**src/rtl/sram_ctrl_pkg.sv**
```systemverilog
// sram_ctrl_pkg: shared types and default timing constants for the
// pixel-counter SRAM initiator.
//   - op_e     : request opcode (2'b11 decodes to OP_READ)
//   - state_e  : controller FSM state, also exported on dbg_state
//   - *_DEF    : default widths and cycle counts (2 ns clock)
package sram_ctrl_pkg;

    localparam int ADDR_BITS_DEF = 6;
    localparam int DATA_BITS_DEF = 12;
    localparam int PULSE_CYC_DEF = 4;
    localparam int PRECH_CYC_DEF = 4;
    localparam int TO_CYC_DEF    = 8;

    typedef enum logic [1:0] {
        OP_READ  = 2'b00,
        OP_WRITE = 2'b01,
        OP_INCR  = 2'b10
    } op_e;

    typedef enum logic [2:0] {
        ST_IDLE   = 3'd0,
        ST_SETUP  = 3'd1,
        ST_ACTIVE = 3'd2,
        ST_PRECH  = 3'd3,
        ST_WSETUP = 3'd4
    } state_e;

    // The unused encoding 2'b11 behaves as a READ.
    function automatic op_e decode_op(input logic [1:0] raw);
        case (raw)
            2'b01:   decode_op = OP_WRITE;
            2'b10:   decode_op = OP_INCR;
            default: decode_op = OP_READ;
        endcase
    endfunction

endpackage

```
**src/rtl/sram_ctrl_cyc_timer.sv**
```systemverilog
// sram_ctrl_cyc_timer: loadable down-counter with a zero flag. Counts down
// by one per cycle and rests at zero; a load takes priority.
//   clk, rst  : clock, asynchronous active-high reset (count <= RST_VAL)
//   load      : load load_val this cycle
//   load_val  : value to load
//   count     : current count
//   zero      : count == 0
module sram_ctrl_cyc_timer
    import sram_ctrl_pkg::*;
#(
    parameter int               WIDTH   = 4,
    parameter logic [WIDTH-1:0] RST_VAL = '0
) (
    input  logic             clk,
    input  logic             rst,
    input  logic             load,
    input  logic [WIDTH-1:0] load_val,
    output logic [WIDTH-1:0] count,
    output logic             zero
);

    logic [WIDTH-1:0] count_q, count_d;

    always_comb begin
        count_d = count_q;
        if (load) begin
            count_d = load_val;
        end else if (count_q != '0) begin
            count_d = count_q - 1'b1;
        end
    end

    always_ff @(posedge clk or posedge rst) begin
        if (rst) begin
            count_q <= RST_VAL;
        end else begin
            count_q <= count_d;
        end
    end

    assign count = count_q;
    assign zero  = (count_q == '0);

endmodule

```
**src/rtl/sram_ctrl.sv**
```systemverilog
// sram_ctrl: initiator for the 64x12 pixel-counter SRAM. Accepts READ, WRITE
// and saturating INCR requests and sequences the SRAM's asynchronous strobes
// with a setup cycle, a minimum strobe width, done/timeout handling and a
// precharge gap.
//   req_valid/req_ready : request handshake. A request transfers on a rising
//                         clk edge where both are high; req_ready is high
//                         only in IDLE and the request fields are latched
//                         on that edge. req_valid may stay high to queue the
//                         next request.
//   req_op/addr/wdata   : opcode, word address, write data
//   rsp_valid/rsp_rdata : one-cycle pulse with read data (READ, INCR)
//   err                 : sticky done-timeout flag
//   sram_*              : SRAM strobes, address, data and done flags
//   dbg_state           : current FSM state (state_e encoding)
module sram_ctrl
    import sram_ctrl_pkg::*;
#(
    parameter int ADDR_BITS = ADDR_BITS_DEF,
    parameter int DATA_BITS = DATA_BITS_DEF,
    parameter int PULSE_CYC = PULSE_CYC_DEF,
    parameter int PRECH_CYC = PRECH_CYC_DEF,
    parameter int TO_CYC    = TO_CYC_DEF
) (
    input  logic                 clk,
    input  logic                 rst,
    input  logic                 req_valid,
    output logic                 req_ready,
    input  logic [1:0]           req_op,
    input  logic [ADDR_BITS-1:0] req_addr,
    input  logic [DATA_BITS-1:0] req_wdata,
    output logic                 rsp_valid,
    output logic [DATA_BITS-1:0] rsp_rdata,
    output logic                 err,
    output logic                 sram_read,
    output logic                 sram_write,
    output logic [ADDR_BITS-1:0] sram_addr,
    output logic [DATA_BITS-1:0] sram_din,
    input  logic [DATA_BITS-1:0] sram_dout,
    input  logic                 sram_read_done,
    input  logic                 sram_write_done,
    output logic [2:0]           dbg_state
);

    localparam int TW = $clog2(PULSE_CYC + TO_CYC + PRECH_CYC + 1);
    // ACTIVE loads the whole pulse+timeout budget; the minimum width is met
    // once the count has fallen to TO_CYC. PRECH counts down to zero.
    localparam logic [TW-1:0] ACT_LOAD = TW'(PULSE_CYC + TO_CYC - 1);
    localparam logic [TW-1:0] MIN_LEFT = TW'(TO_CYC);
    localparam logic [TW-1:0] PRE_LOAD = TW'(PRECH_CYC - 1);

    state_e                 state_q, state_d;
    op_e                    op_q, op_d;
    logic [ADDR_BITS-1:0]   addr_q, addr_d;
    logic [DATA_BITS-1:0]   din_q, din_d;
    logic [DATA_BITS-1:0]   rdata_q, rdata_d;
    logic                   rd_q, rd_d;
    logic                   wr_q, wr_d;
    logic                   rsp_pend_q, rsp_pend_d;
    logic                   rsp_valid_q, rsp_valid_d;
    logic                   err_q, err_d;
    logic                   incr_wr_q, incr_wr_d;   // INCR read done, write phase next

    logic                   tmr_load;
    logic [TW-1:0]          tmr_val;
    logic [TW-1:0]          tmr_count;
    logic                   tmr_zero;
    logic                   done_sel;
    logic                   pulse_ok;

    sram_ctrl_cyc_timer #(
        .WIDTH   (TW),
        .RST_VAL (PRE_LOAD)
    ) u_cyc_timer (
        .clk      (clk),
        .rst      (rst),
        .load     (tmr_load),
        .load_val (tmr_val),
        .count    (tmr_count),
        .zero     (tmr_zero)
    );

    always_comb begin
        state_d     = state_q;
        op_d        = op_q;
        addr_d      = addr_q;
        din_d       = din_q;
        rdata_d     = rdata_q;
        rd_d        = rd_q;
        wr_d        = wr_q;
        rsp_pend_d  = 1'b0;
        rsp_valid_d = rsp_pend_q;   // response follows the strobe fall by one cycle
        err_d       = err_q;
        incr_wr_d   = incr_wr_q;
        tmr_load    = 1'b0;
        tmr_val     = '0;
        done_sel    = rd_q ? sram_read_done : sram_write_done;
        pulse_ok    = (tmr_count <= MIN_LEFT);

        case (state_q)
            ST_IDLE: begin
                if (req_valid) begin
                    op_d    = decode_op(req_op);
                    addr_d  = req_addr;
                    din_d   = req_wdata;
                    state_d = ST_SETUP;
                end
            end
            ST_SETUP: begin
                state_d  = ST_ACTIVE;
                tmr_load = 1'b1;
                tmr_val  = ACT_LOAD;
                if (op_q == OP_WRITE) begin
                    wr_d = 1'b1;
                end else begin
                    rd_d = 1'b1;
                end
            end
            ST_WSETUP: begin
                state_d  = ST_ACTIVE;
                tmr_load = 1'b1;
                tmr_val  = ACT_LOAD;
                wr_d     = 1'b1;
            end
            ST_ACTIVE: begin
                // At count zero pulse_ok is also true, so !done_sel here
                // means the timeout expired.
                if ((pulse_ok && done_sel) || tmr_zero) begin
                    rd_d     = 1'b0;
                    wr_d     = 1'b0;
                    state_d  = ST_PRECH;
                    tmr_load = 1'b1;
                    tmr_val  = PRE_LOAD;
                    if (!done_sel) begin
                        err_d = 1'b1;
                    end
                    if (rd_q) begin
                        rdata_d    = sram_dout;
                        rsp_pend_d = 1'b1;
                    end
                    incr_wr_d = rd_q && (op_q == OP_INCR) && done_sel;
                end
            end
            ST_PRECH: begin
                if (tmr_zero) begin
                    if (incr_wr_q) begin
                        state_d   = ST_WSETUP;
                        incr_wr_d = 1'b0;
                        din_d     = (&rdata_q) ? rdata_q : rdata_q + 1'b1;
                    end else begin
                        state_d = ST_IDLE;
                    end
                end
            end
            default: begin
                state_d  = ST_PRECH;
                tmr_load = 1'b1;
                tmr_val  = PRE_LOAD;
            end
        endcase
    end

    always_ff @(posedge clk or posedge rst) begin
        if (rst) begin
            state_q     <= ST_PRECH;
            op_q        <= OP_READ;
            addr_q      <= '0;
            din_q       <= '0;
            rdata_q     <= '0;
            rd_q        <= 1'b0;
            wr_q        <= 1'b0;
            rsp_pend_q  <= 1'b0;
            rsp_valid_q <= 1'b0;
            err_q       <= 1'b0;
            incr_wr_q   <= 1'b0;
        end else begin
            state_q     <= state_d;
            op_q        <= op_d;
            addr_q      <= addr_d;
            din_q       <= din_d;
            rdata_q     <= rdata_d;
            rd_q        <= rd_d;
            wr_q        <= wr_d;
            rsp_pend_q  <= rsp_pend_d;
            rsp_valid_q <= rsp_valid_d;
            err_q       <= err_d;
            incr_wr_q   <= incr_wr_d;
        end
    end

    assign req_ready  = (state_q == ST_IDLE);
    assign rsp_valid  = rsp_valid_q;
    assign rsp_rdata  = rdata_q;
    assign err        = err_q;
    assign sram_read  = rd_q;
    assign sram_write = wr_q;
    assign sram_addr  = addr_q;
    assign sram_din   = din_q;
    assign dbg_state  = state_q;

endmodule

```
**config.mk**
```make
export PLATFORM = asap7
export DESIGN_NAME = sram_ctrl
export DESIGN_NICKNAME = d
export VERILOG_FILES = /design/src/rtl/sram_ctrl_pkg.sv /design/src/rtl/sram_ctrl_cyc_timer.sv /design/src/rtl/sram_ctrl.sv
export SDC_FILE = /design/constraint.sdc
export NUM_CORES = 1
export LEC_CHECK = 0
export BUFFER_PORTS_ARGS = -buffer_cell BUFx4_ASAP7_75t_R
export CORE_MARGIN = 1.5
export CORE_UTILIZATION = 45
export CORNER = TC
export CTS_CLUSTER_SIZE = 14
export DETAILED_ROUTE_END_ITERATION = 7
export PLACE_DENSITY = 0.7
export SYNTH_ARGS = -nofsm -noshare
export SYNTH_HDL_FRONTEND = slang
export SYNTH_HIERARCHICAL = 1
export SYNTH_MINIMUM_KEEP_SIZE = 0
export SYNTH_SLANG_ARGS = --single-unit
```
**constraint.sdc**
```tcl
# times in ps, capacitances in fF
create_clock -name clk -period 470 [get_ports clk]
set_clock_uncertainty 15 [all_clocks]
set_input_delay 0 -clock clk [delete_from_list [all_inputs] [get_ports clk]]
set_output_delay 0 -clock clk [all_outputs]
set_load 2 [all_outputs]
```
**Word level (Yosys, flattened, before mapping)**

Cells that the tools add are included.

- Latch bits: 0
- Word-level logic and storage cells: 82
- Memories: 0
- Output and inout bits: 38
- Bits in writable memories: 0
- Register bits after elaboration: 46
- Bits in read-only memories: 0

- Muxes and demuxes: 29
- $lt $le $gt $ge: 1
- Equal/unequal tests: 14
- Div/mod/pow operators: 0
- $add $sub $neg: 2
- Bitwise logic cells: 1
- Shifts and indexed selects: 0
- Reduce and logical (&&, ||, !) cells: 23
- Multipliers: 0

Operators by type and width:

| operator | count |
|---|---|
| 12-bit two-way mux | 4 |
| 12-bit case mux with 2 select lines | 1 |
| 3-bit AND reduction | 6 |
| 12-bit by 1-bit adder with 12-bit output (second input constant) | 1 |
| 3-bit two-way mux | 4 |
| 2-bit inequality test (second input constant) | 6 |
| 3-bit case mux with 4 select lines | 1 |
| 4-bit case mux with 3 select lines | 1 |
| 12-bit AND reduction | 1 |
| 1-bit two-way mux | 10 |
| 5-bit two-way mux | 2 |
| 2-bit nonzero test | 4 |
| 3-bit by 2-bit equality test with 1-bit output (second input constant) | 2 |
| 1-bit case mux with 2 select lines | 3 |
| 5-bit by 4-bit less-or-equal comparator with 1-bit output (second input constant) | 1 |
| 5-bit zero test | 1 |
| 5-bit nonzero test | 1 |
| 5-bit by 1-bit subtractor with 5-bit output (second input constant) | 1 |
| 2-bit by 1-bit equality test with 1-bit output (second input constant) | 2 |
| 2-bit equality test (second input constant) | 2 |
| 2-bit case mux with 2 select lines | 1 |
| 4-bit AND reduction | 1 |
| 2-bit OR reduction | 2 |
| 3-bit by 1-bit equality test with 1-bit output (second input constant) | 1 |
| other kinds (9) | 11 |

**Logic depth before layout (Yosys ltp)**

Gate-level depths: netlist of run 1.

- Word-level depth: 6
- Mapped depth: 10
- Mapped depth without buffers: 9

**By module**

Netlist of run 1, hierarchy kept.

Modules (own cells, without submodules):

| module | area each (um^2) | sequential area each (um^2) | instances | cells each |
|---|---|---|---|---|
| sram_ctrl | 33.140 | 15.542 | 1 | 243 |
| sram_ctrl_cyc_timer | 4.491 | 1.895 | 1 | 32 |

**Worst setup path after synthesis of run 1**

OpenSTA, ideal clock, no wires.

- Path kind: flip-flop to flip-flop
- Start: register u_cyc_timer.count_q[3] (netlist: u_cyc_timer/count[3])
- End: register u_cyc_timer.count_q[2] (netlist: u_cyc_timer/count[2])
- Slack: 99.2 ps
- Period minus slack after synthesis: 370.8 ps
- Library setup time: 8.6 ps
- Stages on the path, launching flop included: 11
- Data arrival time: 347.1 ps
- Cells stage by stage: DFFASRHQNx1 NAND2x1 OR4x1 INVx1 AO31x2 AND3x1 OR3x1 BUFx6f INVx5 OA211x2 AO221x2

- Elaborated cells on any way between the ends: 9
- Classes of those cells: 1 x order compare; 3 x mux; 5 x reduce/logical

RTL lines:

| element | RTL line | source |
|---|---|---|
| start: declaration | sram_ctrl_cyc_timer.sv:22 | `logic [WIDTH-1:0] count_q, count_d;` |
| start signal: assignment | sram_ctrl_cyc_timer.sv:37 | `count_q <= count_d;` |
| 5-bit zero test * | sram_ctrl_cyc_timer.sv:42 | `assign zero = (count_q == '0);` |
| via tmr_zero | sram_ctrl.sv:66 | `logic tmr_zero;` |
| 1-bit logical OR * | sram_ctrl.sv:127 | `if ((pulse_ok && done_sel) \|\| tmr_zero) begin` |
| 1-bit two-way mux * | sram_ctrl.sv:127 |  |
| 1-bit case mux with 2 select lines * | sram_ctrl.sv:99 | `case (state_q)` |
| via tmr_load | sram_ctrl.sv:63 | `logic tmr_load;` |
| 5-bit two-way mux or 2-bit nonzero test (tied branches) | -- |  |

The timed path passes the listed nets; every way through them passes the cells marked *.
A chain may end at the register's enable or synchronous reset.

**Final worst setup path of run 1**

Same ends and word-level chain as after synthesis.

==> results.yml, run 1 <==
floorplan:
  die_h_um: 12.1
  core_area_um2: 81.3
  num_rows: 33
  dieArea_um2: 147
  io_pins: 75
  start_util_pct: 46.3
  fp.dieW_um: 12.1
clock_network:
  cts_buffers: 5
  cts_max_level: 2
  cts_buffer_depth: 2
  clock_sinks: 46
  cts_setup_buffers: 0
  cts_tree: "built"
  clkLatencyLatePin_ps: 57
  ctsResizeCount: 0
  cts.clk_slew.worst_paths_ps: 40
  cts_hold_buf: 95
  cts_root_buffer: "BUFx2"
timing:
  fin_crit_sh_pct: 83.4
  slew_headroom_pct: 40.8
  fin_crit_ps: 392
  finalSetupViolCount: 0
  drv_slew: 0
  tns_ps: 0
  fin_hold_ws_ps: 0.0503
  hold_violations: 0
  tightest_slew_ps: 189
  rsz0062_at_grt: "false"
  fmax_mhz: 2550
worst_setup_path:
  timing.critical_path.buf_inv: 2
  max_stage_delay_ps: 82
  worstPathArrival_ps: 434
  r2r_slack_ps: 78
  worstPathRequired_ps: 512
  r2r_cells: 9
  worstPathMaxFanout: 10
  crit_family: "simple AND/OR/NAND/NOR gates"
  r2r_end: "u_cyc_timer/count[2]$_DFFE_PP0P_"
  start_kind: "register"
  crit_chain: "NAND2x1, OR4x1, INVx1, AO31x2, AND3x1, OR3x1, INVx5, OA211x2, AO221x2"
  end_kind: "register"
  criticalPathCategory: "register to register"
  critPathSlowestCell: "DFFASRHQNx1"
  reg2reg_from: "u_cyc_timer/count[3]$_DFFE_PP0P_"
place:
  gp_congestion: 0.540
  numPortBuffers: 74
  dp_hpwl_um: 627
  postPlaceCellArea_um2: 47.9
  dp_cells: 447
routing:
  finalWirelength_um: 889
  wl_m3_um: 452
  via_per_inst: 5.97
  dr.pass1.iters: 2
  ant_nets: 0
  m2_length_um: 313
  vias: 3323
  drt_iter0_drc: 55
  drc: 0
  route.m4.wl_um: 74
  wl_per_cell_um: 1.60
worst_hold_path:
  hp-class: "input pin to async pin"
global_routing:
  overflow: 0
  grt_pass1_vias: 3223
  grt_start_max_net_pins: 42
  track_usage_pct: 7.39
  grt_pass1_wl_mm: 1.46
job:
  maxCapViolCount: 0
synth:
  ys_ff_latch: 46
  synth_cells: 275
  yosys.cell_types.count: 37
  yosysWarningCount: 33
  syn-cell-area_um2: 37.6
  avgSynthCellArea_um2: 0.137
  yosysSeqAreaShare_pct: 46.3
final_layout:
  final_cells: 557
  area_delta_synth_final_pct: 48.5
  multi_input_area_um2: 16.1
  nFillCells: 421
  final_area_um2: 55.9
  diodes: 0
  layout.nets: 527
  drive_gt1_share_pct: 52.7
  regArea_um2: 17.4
run_status:
  status: "finished, final reports clean"
pwr:
  power_density_nw_per_um2: 14100
  irDropWorstVdd_mv: 3.21
  p_leak_nw: 41.3
  total_power_mw: 0.789
synth_stat cells:
cell	number	share of area (%)
INVx1	50	5.8
DFFASRHQNx1	46	46
AO21x1	33	7.7
OA21x2	26	7.1
AND3x1	12	2.8
NAND2x1	9	2.1
OAI21x1	8	2.5
OR3x1	8	1.9
AO22x2	7	2.7
BUFx2	7	1.4
AND2x2	6	1.4
INVx2	6	0.93
OR4x1	6	1.6
AND4x1	5	1.4
OA211x2	5	1.5
OA22x2	4	1.5
OR2x2	4	0.93
AO21x2	3	0.81
BUFx3	3	0.70
XNOR2x2	3	1.3
AO221x2	2	0.85
AOI21x1	2	0.62
BUFx4f	2	0.62
BUFx6f	2	0.77
NOR2x1	2	0.46
TIEHIx1	2	0.23
XOR2x2	2	0.85
AO22x1	1	0.35
AO31x2	1	0.62
AOI211x1	1	0.46
INVx3	1	0.19
INVx5	1	0.27
OAI22x1	1	0.39
OR3x2	1	0.27
OR4x2	1	0.31
OR5x1	1	0.31
TIELOx1	1	0.12
layout by cell type (no fill, tap or decap):
cell and count:
NAND2x1 9, AO22x2 7, OAI21x1 8, AND2x2 6, TIEHIx1 46, BUFx2 109, OR5x1 1, OR4x1 6
OR3x1 8, AO22x1 1, AO21x2 3, OAI22x1 1, DFFASRHQNx1 46, OA22x2 4, BUFx3 1, OA21x2 26
AO21x1 33, AO221x2 2, AOI21x1 2, BUFx4 74, AND3x1 12, INVx1 49, INVx5 1, OR3x2 1
XNOR2x2 3, INVx3 2, AO31x2 1, TIELOx1 2, OR4x2 1, NOR2x1 2, OR2x2 4, AOI211x1 1
INVx2 7, XOR2x2 2, OA211x2 5, AND4x1 5
stage by stage:
stage	setup slack, ps	utilization (%)
2_1_floorplan	99.2	-
3_3_place_gp	88.9	58.9
3_5_place_dp	78.9	58.9
4_1_cts	78.3	68.1
5_1_grt	63.5	68.7
6_report	77.9	68.7
cell type report:
class / instances / area share [%]
multi-input cells: 154 / 28.7
inverters: 58 / 4.88
repair buffers: 177 / 27.0
flip-flops and latches: 46 / 31.2
tie cells: 48 / 3.76
clock buffers: 7 / 0.913
well taps: 66 / 3.44
clock inverters: 1 / 0.130
logic make-up after synthesis:
group | synth area share (%)
buffers and inverters | 10.7
XOR/XNOR | 2.13
AND/OR/NAND/NOR | 13.4
AO/OA/AOI/OAI | 27.1
other | 0.349
flip-flops | 46.3
sequential cells by signal, summed over array words and instances (netlist names), 2 cells and up:
signal	cells
rsp_rdata	12
sram_din	12
sram_addr	6
u_cyc_timer/count	5
dbg_state	3
op_q	2
report_power, final:
group	leakage, nW	total (mW)	internal, mW	switching [mW]
sequential	8.07	0.239	0.191	0.0477
clock	0.554	0.0526	0.0159	0.0367
combinational	32.7	0.498	0.277	0.221
worst max path at each step:
stage | start | endpoint | slack [ps] | cells past startpoint
floorplan | u_cyc_timer/count[3]$_DFFE_PP0P_ | u_cyc_timer/count[2]$_DFFE_PP0P_ | 99 | 10
global placement | u_cyc_timer/count[3]$_DFFE_PP0P_ | u_cyc_timer/count[2]$_DFFE_PP0P_ | 89 | 9
detailed placement | u_cyc_timer/count[3]$_DFFE_PP0P_ | u_cyc_timer/count[2]$_DFFE_PP0P_ | 79 | 9
CTS | u_cyc_timer/count[3]$_DFFE_PP0P_ | u_cyc_timer/count[2]$_DFFE_PP0P_ | 78 | 9
global route | u_cyc_timer/count[3]$_DFFE_PP0P_ | u_cyc_timer/count[2]$_DFFE_PP0P_ | 63 | 9
finish | u_cyc_timer/count[3]$_DFFE_PP0P_ | u_cyc_timer/count[2]$_DFFE_PP0P_ | 78 | 9
tightest hold or removal path, cell delays in order:
cell and delay [ps]:
BUFx2 15, BUFx2 17, BUFx4 24, BUFx2 20, INVx1 8, BUFx2 24
layer usage:
metal / vias to the layer above / part of all wire, % / track usage [%]
M1: 1297 / - / -
M2: 1789 / 35 / 15.3
M3: 188 / 51 / 16.0
M4: 49 / 8.3 / 1.95
M5: 0 / 5.4 / 2.59
M6: 0 / 0 / 0
M7: - / 0 / 0
(Power assumes the default switching activity.)
==> run 2: changes to the inputs <==
Settings changed: PLACE_DENSITY 0.7 to 0.73.
Clock period 470 ps to 330 ps, I/O delays scaled along.
==> results.yml, run 2 (synthesis results as in run 1) <==
global_routing:
  grt_pass1_vias: 3268
  grt_pass1_wl_mm: 1.49
  track_usage_pct: 7.51
  overflow: 0
  grt_start_max_net_pins: 17
clock_network:
  cts_max_level: 2
  cts_buffers: 5
  cts_buffer_depth: 2
  cts_setup_buffers: 0
  cts.clk_slew.worst_paths_ps: 43
  cts_root_buffer: "BUFx2"
  cts_tree: "built"
  clkLatencyLatePin_ps: 57
  clock_sinks: 46
final_layout:
  layout.nets: 552
  diodes: 0
  mostFrequentLayoutCells: "BUFx2, BUFx4, INVx1"
  nFillCells: 410
  post-route-util_pct: 71.4
  final_area_um2: 58.1
  drive_gt1_share_pct: 55.2
  area_delta_synth_final_pct: 54.3
  final_common_cell: "BUFx2"
  regArea_um2: 17.4
  multi_input_area_um2: 16.2
  final_cells: 582
job:
  maxCapViolCount: 0
timing:
  tns_ps: 0
  fin_ws_ps: 9.23
  fmax_mhz: 3120
  finalSetupViolCount: 0
  tightest_slew_ps: 138
  fin_crit_ps: 321
  hold_violations: 0
  drv_slew: 0
  rsz0062_at_grt: "false"
  fin_hold_ws_ps: 2.85
  fin_crit_sh_pct: 97.2
  slew_headroom_pct: 57.0
run_status:
  status: "finished, final reports clean"
floorplan:
  io_pins: 75
  die_h_um: 12.1
  start_util_pct: 46.3
  fp.dieW_um: 12.1
  num_rows: 33
  core_area_um2: 81.3
  dieArea_um2: 147
worst_setup_path:
  crit_path_start: "u_cyc_timer/count[2]$_DFFE_PP0P_"
  r2r_slack_ps: 9
  reg2reg_from: "u_cyc_timer/count[2]$_DFFE_PP0P_"
  r2r_cells: 9
  r2r_end: "u_cyc_timer/count[2]$_DFFE_PP0P_"
  criticalPathCategory: "register to register"
  start_kind: "register"
  worstPathArrival_ps: 361
  endpoint: "u_cyc_timer/count[2]$_DFFE_PP0P_"
  worstPathMaxFanout: 5
  end_kind: "register"
  worstPathRequired_ps: 371
routing:
  wl_m3_um: 465
  wl_per_cell_um: 1.56
  m2_length_um: 325
  dr.pass1.iters: 3
  via_per_inst: 5.88
  vias: 3423
  route.m4.wl_um: 72
  finalWirelength_um: 909
  drt_iter0_drc: 91
  drc: 0
  ant_nets: 0
worst_hold_path:
  hp-class: "input pin to register"
  hold_depth: 5
place:
  gp_congestion: 0.553
  dp_cells: 464
  numPortBuffers: 74
  dp_hpwl_um: 634
  dp_worst_setup_slack_ps: 11.7
  postPlaceCellArea_um2: 49.4
pwr:
  power_density_nw_per_um2: 19600
  irDropWorstVdd_mv: 4.94
  p_leak_nw: 44.3
  total_power_mw: 1.14
-- run 2: area by class of cell --
type | instances | area share, %
multi-input combinational | 155 | 27.8
timing repair buffer | 201 | 29.5
inverter | 58 | 4.69
tie | 48 | 3.62
tap | 66 | 3.31
clock inverter | 1 | 0.126
sequential | 46 | 30.0
clock buffer | 7 | 0.879
-- run 2: power breakdown --
part / switching, mW / internal, mW
Sequential: 0.0495 / 0.272
Clock: 0.0516 / 0.0227
Combinational: 0.335 / 0.409
Total: 0.436 / 0.703
-- run 2: routing by layer --
| metal | share of wire, % | vias up | global-route usage (%) |
|---|---|---|---|
| M1 | - | 1349 | - |
| M2 | 36 | 1824 | 16.1 |
| M3 | 51 | 195 | 15.8 |
| M4 | 7.9 | 55 | 1.95 |
| M5 | 5.0 | 0 | 2.64 |
| M6 | 0 | 0 | 0 |
| M7 | 0 | - | 0 |
-- run 2: worst min-delay path by stage --
stage	from	endpoint	slack (ps)
finish	sram_dout[0]	rsp_rdata[0]$_DFFE_PP0P_	3
global route	req_wdata[4]	sram_din[4]$_DFFE_PP0P_	0.02
CTS	req_wdata[11]	sram_din[11]$_DFFE_PP0P_	-14
detailed placement	rst	u_cyc_timer/count[4]$_DFFE_PP0P_	5
global placement	rst	u_cyc_timer/count[4]$_DFFE_PP0P_	5
floorplan	rst	u_cyc_timer/count[2]$_DFFE_PP0P_	-24
-- run 2: critical path, cell delays in order (launching register included) --
cell and delay (ps):
DFFASRHQNx1 74, INVx2 13, OR4x1 46, INVx2 13, AO31x2 26, AND3x1 24, OR3x1 28, INVx5 11
OA211x2 35, AO221x2 35
-- run 2: timing repair --
action,4_1_cts,5_1_grt
endpoints found under the hold margin,51,8
hold buffers,101,8
resized for setup,0,1
endpoints found under the setup margin,0,11
==> run 3: changes to the inputs <==
Settings changed: CORE_MARGIN 1.5 to default, PLACE_DENSITY 0.73 to 0.7.
Clock period 330 ps to 410 ps, I/O delays scaled along.
==> results.yml, run 3 (synthesis results as in run 1) <==
pwr:
  seqPwrFrac_pct: 29.5
  internal_power_mw: 0.575
  p_clk_share_pct: 8.2
  p_comb_share_pct: 62.3
  p_sw_mw: 0.350
  p_leak_nw: 42.5
  irDropWorstVdd_mv: 3.60
  sw_frac_of_total_pct: 37.8
  power_density_nw_per_um2: 16300
clock_network:
  ctsResizeCount: 0
  cts_root_buffer: "BUFx2"
  cts_tree: "built"
  cts_buffer_depth: 2
  clkLatencyLatePin_ps: 57
  clock_sinks: 46
  cts.clk_slew.worst_paths_ps: 44
  cts_buffers: 5
  cts_max_level: 2
run_status:
  status: "finished, final reports clean"
routing:
  dr.pass1.iters: 6
  finalWirelength_um: 868
  via_per_inst: 5.82
  drc: 0
  drt_iter0_drc: 47
  vias: 3301
  wl_per_cell_um: 1.53
  ant_nets: 0
final_layout:
  final_common_cell: "BUFx2"
  area_delta_synth_final_pct: 51.2
  layout.nets: 537
  mostFrequentLayoutCells: "BUFx2, BUFx4, INVx1"
  final_area_um2: 56.9
  final_cells: 567
  diodes: 0
  drive_gt1_share_pct: 53.5
worst_setup_path:
  crit_family: "simple AND/OR/NAND/NOR gates"
  max_stage_delay_ps: 85
  worstPathRequired_ps: 437
  worstPathArrival_ps: 398
  reg2reg_from: "u_cyc_timer/count[3]$_DFFE_PP0P_"
  timing.critical_path.buf_inv: 3
  worstPathMaxFanout: 16
  start_kind: "register"
  criticalPathCategory: "register to register"
  crit_chain: "NAND2x1, OR4x1, INVx1, AO31x2, BUFx3, NAND2x1, OA21x2, BUFx2"
  cp_common_cell: "NAND2x1"
  end_kind: "register"
  crit_path_start: "u_cyc_timer/count[3]$_DFFE_PP0P_"
  critPathSlowestCell: "DFFASRHQNx1"
place:
  dp_cells: 450
  dp_hpwl_um: 587
  dp_worst_setup_slack_ps: 51.7
  numPortBuffers: 74
  gp_congestion: 0.552
  postPlaceCellArea_um2: 48.1
floorplan:
  num_rows: 33
  dieArea_um2: 124
  start_util_pct: 46.6
  io_pins: 75
  die_h_um: 11.1
  core_area_um2: 80.8
  fp.dieW_um: 11.1
timing:
  fin_crit_ps: 371
  tightest_slew_ps: 246
  fin_ws_ps: 38.8
  fin_crit_sh_pct: 90.5
  tns_ps: 0
  rsz0062_at_grt: "false"
  slew_headroom_pct: 23.1
  hold_violations: 0
  drv_slew: 0
  fmax_mhz: 2690
  finalSetupViolCount: 0
global_routing:
  grt_start_max_net_pins: 28
  track_usage_pct: 8.79
  overflow: 0
  grt_pass1_vias: 3237
  grt_pass1_wl_mm: 1.42
worst_hold_path:
  min_from: "sram_dout[7]"
  hp-class: "input pin to register"
job:
  maxCapViolCount: 0
## run 3: changes by cell type in the layout (fill, tap and decap cells not counted), sizes merged
cell / change
INV: -1
OA21: -1
BUF: -13
## run 3: final timing paths
kind | end | slack (ps) | cells after the start
max | rsp_rdata[9]$_DFFE_PP0P_ | 39 | 8
min | rsp_rdata[7]$_DFFE_PP0P_ | 2 | 5
max reg2reg | rsp_rdata[9]$_DFFE_PP0P_ | 39 | 8
max in group asynchronous | sram_din[2]$_DFFE_PP0P_ | 222 | 6
min reg2reg | rsp_valid$_DFF_PP0_ | 31 | 1
min in group asynchronous | u_cyc_timer/count[4]$_DFFE_PP0P_ | 15 | 7
## run 3: through the flow
step / hold slack (ps) / util (%) / power [mW]
after floorplan: -24.3 / - / 0.682
after global placement: 4.75 / 59.5 / 0.798
after detailed placement: 4.82 / 59.5 / 0.801
after CTS: 0.00620 / 69.7 / 0.922
after global routing: 0.0505 / 70.4 / 0.961
final: 1.96 / 70.4 / 0.925
## run 3: what timing repair did
item	4_1_cts	5_1_grt
hold endpoints to repair	62	8
setup buffers	0	0
hold buffers	101	8
## run 3: worst reg2reg max path, delay by kind of cell, from the launching register on
| family | cells | stage delay (ps) |
|---|---|---|
| and+or+nand+nor | 3 | 117 |
| AOI/OAI and AO/OA | 2 | 68 |
| DFF | 1 | 85 |
| buffers and inverters | 3 | 72 |
## run 3: power by group through the flow
stage                     clock network (mW)  registers [mW]  logic (mW)
after floorplan                            0           0.261       0.421
after global placement                     0           0.277       0.520
after detailed placement                   0           0.278       0.522
after CTS                             0.0754           0.273       0.573
after global routing                  0.0796           0.278       0.603
final                                 0.0757           0.273       0.576
## run 3: cell type report
cell class / count / area (µm²)
multi-input combinational: 154 / 16.1
clock buffer: 8 / 0.816
inverter: 58 / 2.71
sequential: 46 / 17.4
tap: 66 / 1.92
fill: 414 / 23.9
timing repair buffer: 187 / 15.8
tie: 48 / 2.10
## run 3: metal layers
metal,global-route usage (%),vias to the layer above,wire (µm)
M7,0,-,0
M1,-,1317,-
M6,0,0,0
M5,3.29,0,44
M3,18.7,200,445
M2,17.9,1731,300
M4,2.84,53,78
